==> config.mk <==
export PLATFORM = asap7
export DESIGN_NAME = elevator_request_latch
export DESIGN_NICKNAME = d
export VERILOG_FILES = /design/src/rtl/elevator_request_latch.sv
export SDC_FILE = /design/constraint.sdc
export NUM_CORES = 1
export LEC_CHECK = 0
export BUFFER_PORTS_ARGS = -buffer_cell BUFx2_ASAP7_75t_R
export CAP_MARGIN = 10
export CORE_MARGIN = 1
export CORE_UTILIZATION = 54
export CORNER = TC
export DETAILED_ROUTE_END_ITERATION = 8
export PLACE_DENSITY_LB_ADDON = 0.2
export SKIP_CTS_REPAIR_TIMING = 1
export SYNTH_ARGS = -nofsm -noshare
export SYNTH_HDL_FRONTEND = slang
export SYNTH_SLANG_ARGS = --single-unit
==> constraint.sdc <==
# times in ps, capacitances in fF
create_clock -name clk -period 230 [get_ports clk]
set_clock_uncertainty 10 [all_clocks]
set_input_delay 23 -clock clk [delete_from_list [all_inputs] [get_ports clk]]
set_output_delay 23 -clock clk [all_outputs]
set_load 1 [all_outputs]
==> src/rtl/elevator_request_latch.sv <==
// Call-button front end for the 3-floor elevator: synchronise, debounce, latch requests,
// clear them on service and lock each floor out for a while after it has been served.
module elevator_request_latch #(
   parameter int NUM_FLOORS      = 3,
   parameter int DEBOUNCE_CYCLES = 4,
   parameter int HOLDOFF_CYCLES  = 8,
   parameter int CNT_W           = 4
) (
   input  logic                  clk,
   input  logic                  reset,
   input  logic [NUM_FLOORS-1:0] btn_raw,
   input  logic [1:0]            current_floor,
   input  logic                  door_open,
   output logic [NUM_FLOORS-1:0] req,
   output logic [1:0]            req_count,
   output logic [NUM_FLOORS-1:0] press_evt
);

   typedef enum logic [1:0] {IDLE, PENDING, LOCKOUT} state_t;

   localparam logic [CNT_W-1:0] DEB_LAST  = CNT_W'(DEBOUNCE_CYCLES - 1);
   localparam logic [CNT_W-1:0] HOLD_LAST = CNT_W'(HOLDOFF_CYCLES - 1);

   logic [NUM_FLOORS-1:0] sync1, sync2, deb;
   logic [NUM_FLOORS-1:0] rise, service, req_nxt, evt_nxt;
   logic [CNT_W-1:0]      cnt  [NUM_FLOORS];
   logic [CNT_W-1:0]      hold [NUM_FLOORS];
   state_t                state [NUM_FLOORS];

   function automatic logic [1:0] popcount(input logic [NUM_FLOORS-1:0] v);
      logic [1:0] n;
      n = '0;
      for (int i = 0; i < NUM_FLOORS; i++) n = n + 2'(v[i]);
      return n;
   endfunction

   always_ff @(posedge clk or posedge reset) begin
      if (reset) begin
         sync1 <= '0;
         sync2 <= '0;
         deb   <= '0;
         for (int i = 0; i < NUM_FLOORS; i++) cnt[i] <= '0;
      end else begin
         sync1 <= btn_raw;
         sync2 <= sync1;
         for (int i = 0; i < NUM_FLOORS; i++) begin
            if (sync2[i] == deb[i]) begin
               cnt[i] <= '0;
            end else if (cnt[i] == DEB_LAST) begin
               deb[i] <= sync2[i];
               cnt[i] <= '0;
            end else begin
               cnt[i] <= cnt[i] + CNT_W'(1);
            end
         end
      end
   end

   // rise is the debounced 0->1 flip happening on this very edge
   always_comb begin
      rise    = '0;
      service = '0;
      req_nxt = '0;
      evt_nxt = '0;
      for (int i = 0; i < NUM_FLOORS; i++) begin
         rise[i]    = ~deb[i] & sync2[i] & (cnt[i] == DEB_LAST);
         service[i] = door_open & (current_floor == 2'(i));
         case (state[i])
            IDLE: begin
               req_nxt[i] = rise[i] & ~service[i];
               evt_nxt[i] = rise[i] & ~service[i];
            end
            PENDING: req_nxt[i] = ~service[i];
            default: ;
         endcase
      end
   end

   always_ff @(posedge clk or posedge reset) begin
      if (reset) begin
         req       <= '0;
         req_count <= '0;
         press_evt <= '0;
         for (int i = 0; i < NUM_FLOORS; i++) begin
            state[i] <= IDLE;
            hold[i]  <= '0;
         end
      end else begin
         req       <= req_nxt;
         req_count <= popcount(req_nxt);
         press_evt <= evt_nxt;
         for (int i = 0; i < NUM_FLOORS; i++) begin
            case (state[i])
               IDLE: begin
                  // a press landing on the service edge is swallowed by the lockout
                  if (rise[i] && service[i]) begin
                     state[i] <= LOCKOUT;
                     hold[i]  <= HOLD_LAST;
                  end else if (rise[i]) begin
                     state[i] <= PENDING;
                  end
               end
               PENDING: begin
                  if (service[i]) begin
                     state[i] <= LOCKOUT;
                     hold[i]  <= HOLD_LAST;
                  end
               end
               LOCKOUT: begin
                  if (hold[i] == '0) state[i] <= IDLE;
                  else               hold[i]  <= hold[i] - CNT_W'(1);
               end
               default: state[i] <= IDLE;
            endcase
         end
      end
   end

endmodule

==> results.yml, run 1 <==
setup_path:
  crit_type: "register to register"
  cp_max_fo: 4
  endpoint_kind: "register"
  critPathLaunchType: "register"
  cp.required_ps: 259
  crit_arrival_ps: 273
sta:
  hold_viol: 0
  whs_ps: 3.72
  min_period_ps: 245
  final_max_slew_viol_count: 0
  setup_ws_ps: -14.7
  max_slew_margin_pct: 68.6
  final.period_utilization_pct: 106
  setup_viol: 4
  rsz0062_at_grt: "true"
  tightest_slew_ps: 100
  clock.fmax_mhz: 4090
drt:
  wl_per_cell_um: 1.27
  drtAntennaViolNets: 0
  num_vias: 2178
  initialDrtViolationCount: 51
  routed_wl_um: 476
  drt_pre_antenna_iters: 4
  vias_per_cell: 5.81
  post-route-drc-count: 0
place:
  place_congestion: 0.555
  post_dp_cell_area_um2: 40.0
  place_hpwl_um: 358
  port_buffers: 15
  dp.cells: 347
final_layout:
  final_core_utilization_pct: 72.6
  nNetsFinal: 327
  antennaDiodeCount: 0
  syn2layout_area_growth_pct: 30.4
  drive_gt1_share_pct: 42.9
  design_area_um2: 42.4
  final_cells: 375
floorplanning:
  coreArea_um2: 58.4
  rows: 28
  die_area_um2: 95.2
  die_h_um: 9.76
  die_w_um: 9.76
  initial_core_util_pct: 55.6
  pin_count: 16
clock_tree:
  clk_latency_ps: 56
  clk_pin_slew_ps: 40
  cts_tree: "built"
  cts_buffer_depth: 2
  h-tree-depth: 2
  numCtsBuffers: 5
  cts_root_buffer: "BUFx2"
  cts.sinks: 47
synth:
  synth_fa_ha_area_share_pct: 0.628
  synth_flop_cell: "DFFASRHQNx1"
  synthSimpleGateAreaFrac_pct: 20.9
  synth_cell_type_count: 33
  synth_warnings: 1
  syn_avg_cell_area_um2: 0.164
  synth_cells: 198
  netlist_top_cells_area: "DFFASRHQNx1 55%, INVx1 5.1%, AND2x2 4.3%"
  synth_top_area_share_pct: 54.8
  yosysSeqAreaShare_pct: 54.8
  synth_comb_area_leader: "simple AND/OR/NAND/NOR gates"
  synth_compound_area_share_pct: 12.1
  synth-seq-cells: 47
  synth_top_area_cell: "DFFASRHQNx1"
  syn_area_um2: 32.5
  synthXorXnorAreaFrac_pct: 4.94
  ys_async_sr_fraction_pct: 100
pwr:
  design_power_total_mw: 0.848
  power_leakage_nw: 30.4
  p_per_area_nw_per_um2: 20000
  irDropWorstVdd_mv: 4.53
global_route:
  grt_overflow_total: 0
  grt_pass1_vias: 1859
  grt.total_usage_pct: 6.38
  grt_start_max_net_pins: 26
  grt_pass1_wl_um: 801
worst_hold_path:
  hp-class: "input pin to async pin"
outcome:
  violations: "negative setup slack"
  outcome: "finished, violations left"
job:
  cap_violations: 0
critical path, stage by stage (launching register included):
cell and delay [ps]:
DFFASRHQNx1 77, NOR2x2 16, AND5x2 37, OA211x2 34, FAx1 40, INVx1 12
power breakdown:
part           leakage, nW  switching (mW)  internal (mW)
sequential            7.63          0.0577          0.298
combinational         21.8           0.155          0.206
clock                0.964          0.0741         0.0567
registers in the layout, summed over array words and instances, names as in the netlist, 3 cells and up:
signal and flops:
cnt 12, deb 3, hold 12, press_evt 3
req 3, state 6, sync1 3, sync2 3
cells by family (layout without fill, tap and decap cells):
logic type | count (synthesis) | after routing
and+or+nand+nor | 65 | 65
DFF | 47 | 47
buffers and inverters | 42 | 117
AOI/OAI and AO/OA | 32 | 32
xor gates and xnor gates | 10 | 10
adders and majority gates | 1 | 1
other | 1 | 47
path summary, 6_finish.rpt:
kind                                     from                     end  slack [ps]  depth (start not counted)
min in group clk             current_floor[0]  press_evt[2]$_DFF_PP0_           7                          3
hold reg to reg            sync1[2]$_DFF_PP0_      sync2[2]$_DFF_PP0_          30                          1
hold / removal                          reset       cnt[11]$_DFF_PP0_           4                          4
max in group asynchronous               reset        cnt[3]$_DFF_PP0_         125                          5
setup / recovery             cnt[4]$_DFF_PP0_  req_count[0]$_DFF_PP0_         -15                          5
setup reg to reg             cnt[4]$_DFF_PP0_  req_count[0]$_DFF_PP0_         -15                          5
Yosys cell counts (all sizes together), types with 4 or more instances:
cell / count
AND5: 4
OR3: 15
XNOR2: 4
INV: 39
NOR2: 6
AND3: 8
OA21: 6
AND2: 16
AOI21: 6
OR4: 4
OA211: 12
DFFASRHQN: 47
AND4: 7
XOR2: 6
placed cells by master (no fill, tap or decap), types with 2 or more instances in the layout:
| cell type | n |
|---|---|
| DFFASRHQNx1 | 47 |
| TIEHIx1 | 47 |
| BUFx3 | 39 |
| INVx1 | 37 |
| BUFx2 | 35 |
| AND2x2 | 16 |
| OR3x1 | 15 |
| OA211x2 | 12 |
| AND3x1 | 8 |
| OA21x2 | 6 |
| AOI21x1 | 6 |
| XOR2x2 | 6 |
| AND4x1 | 5 |
| XNOR2x2 | 4 |
| OR4x1 | 4 |
| NOR2x2 | 3 |
| AND5x2 | 3 |
| NOR2x1 | 3 |
| AND4x2 | 2 |
| INVx2 | 2 |
| NAND2x1 | 2 |
| AO21x1 | 2 |
layer usage:
metal  up-vias  track usage, %  wire length (um)
M4           9            2.07                41
M2        1211            14.7               186
M5           0            1.67                 7
M6           0               0                 0
M3         106            12.8               240
M1         852               -                 -
M7           -               0                 0
through the flow:
step	TNS (ps)	setup slack, ps
after global routing	-55.6	-23.7
after detailed placement	-11.1	-11.1
final	-28.5	-14.7
after global placement	-8.70	-8.70
after CTS	-26.0	-17.7
after floorplan	-41.2	-19.7
final cells by class:
class                           instances  area, um2
Clock buffer                            7      0.744
Clock inverter                          1     0.0729
Fill cell                             302       16.0
Inverter                               39       1.74
Multi-Input combinational cell        108       12.6
Sequential cell                        47       17.8
Tap cell                               56       1.63
Tie cell                               47       2.06
Timing Repair Buffer                   70       5.74
Power figures use the tool's default switching activity.
==> run 2: changes to the inputs <==
--- a/config.mk
+++ b/config.mk
@@ -10,3 +10,3 @@
 export CORE_MARGIN = 1
-export CORE_UTILIZATION = 54
+export CORE_UTILIZATION = 43
 export CORNER = TC
==> constraint.sdc (replaced) <==
# times in ps, capacitances in fF
create_clock -name clk -period 230 [get_ports clk]
set_clock_uncertainty 10 [all_clocks]
set_input_delay 11.5 -clock clk [delete_from_list [all_inputs] [get_ports clk]]
set_output_delay 11.5 -clock clk [all_outputs]
set_load 1 [all_outputs]
==> results.yml, run 2 (synthesis gave the netlist of run 1 again) <==
setup_path:
  cp.required_ps: 259
  critPathLaunchType: "register"
  rr_startpoint: "cnt[8]$_DFF_PP0_"
  r2r_slack_ps: -18
  cp_max_fo: 4
  cp-startpoint: "cnt[8]$_DFF_PP0_"
  cp_cell_sequence: "NOR2x2 -> AND5x2 -> OA211x2 -> FAx1 -> INVx1"
  crit_arrival_ps: 277
  slowest_delay_ps: 77
  cpMaxStageDelayCell: "DFFASRHQNx1"
  setup.worst_path.end: "req_count[0]$_DFF_PP0_"
  r2r_cells: 5
  crit_type: "register to register"
  endpoint_kind: "register"
  r2r_end: "req_count[0]$_DFF_PP0_"
sta:
  min_period_ps: 248
  hold_viol: 0
  clock.fmax_mhz: 4040
  final_max_slew_viol_count: 0
  setup_tns_ps: -82.7
  rsz0062_at_grt: "true"
  whs_ps: 7.07
  setup_viol: 11
  tightest_slew_ps: 72.3
  setup_ws_ps: -17.8
  final.period_utilization_pct: 108
  max_slew_margin_pct: 77.4
global_route:
  grt_overflow_total: 0
  grt_pass1_vias: 1878
  grt_start_max_net_pins: 31
  grt.total_usage_pct: 5.23
  grt_pass1_wl_um: 771
final_layout:
  reg.largest.list: "cnt x12, hold x12, state x6"
  final_core_utilization_pct: 59.3
  fill_cells: 385
  syn2layout_area_growth_pct: 32.0
  final_cell_mix: "47 x DFFASRHQNx1, 47 x TIEHIx1, 40 x BUFx2, 40 x BUFx3, 37 x INVx1"
  antennaDiodeCount: 0
  nNetsFinal: 333
  design_area_um2: 42.9
  drive_gt1_share_pct: 43.5
floorplanning:
  die_area_um2: 114
  coreArea_um2: 72.3
  rows: 31
  die_w_um: 10.7
  die_h_um: 10.7
  pin_count: 16
  initial_core_util_pct: 44.9
drt:
  drt-m2-wl_um: 193
  initialDrtViolationCount: 46
  num_vias: 2090
  routed_wl_um: 481
  post-route-drc-count: 0
  drt_pre_antenna_iters: 2
  routed-wl-m3_um: 245
  vias_per_cell: 5.41
  wl_m4_um: 35
  wl_per_cell_um: 1.25
  top_layer_used: "M5"
  drtAntennaViolNets: 0
job:
  cap_violations: 0
clock_tree:
  clk_pin_slew_ps: 39
  cts_root_buffer: "BUFx2"
  cts_tree: "built"
  clk_latency_ps: 55
  cts.sinks: 47
  h-tree-depth: 2
  cts_buffer_depth: 2
  numCtsBuffers: 5
outcome:
  outcome: "finished, violations left"
  violations: "negative setup slack"
place:
  place_congestion: 0.543
  post_dp_cell_area_um2: 40.2
  port_buffers: 15
  place_hpwl_um: 351
worst_hold_path:
  hp-class: "input pin to register"
pwr:
  irDropWorstVdd_mv: 4.34
  power_leakage_nw: 31.0
  p_per_area_nw_per_um2: 19900
run 2: area by class of cell:
| type | instances | area, um2 | share of cell area, % |
|---|---|---|---|
| clock buffers | 7 | 0.744 | 1.73 |
| inverters | 39 | 1.74 | 4.04 |
| multi-input cells | 108 | 12.5 | 29.2 |
| flip-flops and latches | 47 | 17.8 | 41.5 |
| well taps | 62 | 1.81 | 4.21 |
| tie cells | 47 | 2.06 | 4.79 |
| repair buffers | 76 | 6.20 | 14.4 |
run 2: worst max-delay path: cells and delay by family (launching register included):
family,cells,cell delay (ps)
DFF,1,77
and+or+nand+nor,2,57
adders and majority gates,1,41
AOI/OAI and AO/OA,1,34
buffers and inverters,1,12
run 2: worst min-delay path by stage:
| stage | startpoint | endpoint | slack (ps) | cells after the start |
|---|---|---|---|---|
| finish | btn_raw[0] | sync1[0]$_DFF_PP0_ | 7 | 5 |
| CTS | btn_raw[0] | sync1[0]$_DFF_PP0_ | -63 | 1 |
| global route | btn_raw[0] | sync1[0]$_DFF_PP0_ | 2 | 5 |
| detailed placement | btn_raw[0] | sync1[0]$_DFF_PP0_ | 7 | 1 |
| global placement | btn_raw[0] | sync1[0]$_DFF_PP0_ | 7 | 1 |
| floorplan | btn_raw[0] | sync1[0]$_DFF_PP0_ | -9 | 0 |
run 2: metal layers:
layer	up-vias	GRT usage (%)
M1	863	-
M2	1162	11.2
M3	54	10.9
M4	11	2.20
M5	0	1.24
M6	0	0
M7	-	0
run 2: per-stage QoR:
stage	instances	power (mW)	worst slack [ps]
floorplan	244	0.611	-19.7
global placement	353	0.713	-9.12
detailed placement	353	0.717	-13.4
CTS	360	0.839	-19.9
global route	386	0.885	-25.4
finish	386	0.852	-17.8
run 2: report_power, final:
| part | total, mW | switching [mW] | internal [mW] |
|---|---|---|---|
| registers | 0.352 | 0.0540 | 0.298 |
| clock network | 0.126 | 0.0709 | 0.0550 |
| logic | 0.374 | 0.159 | 0.215 |
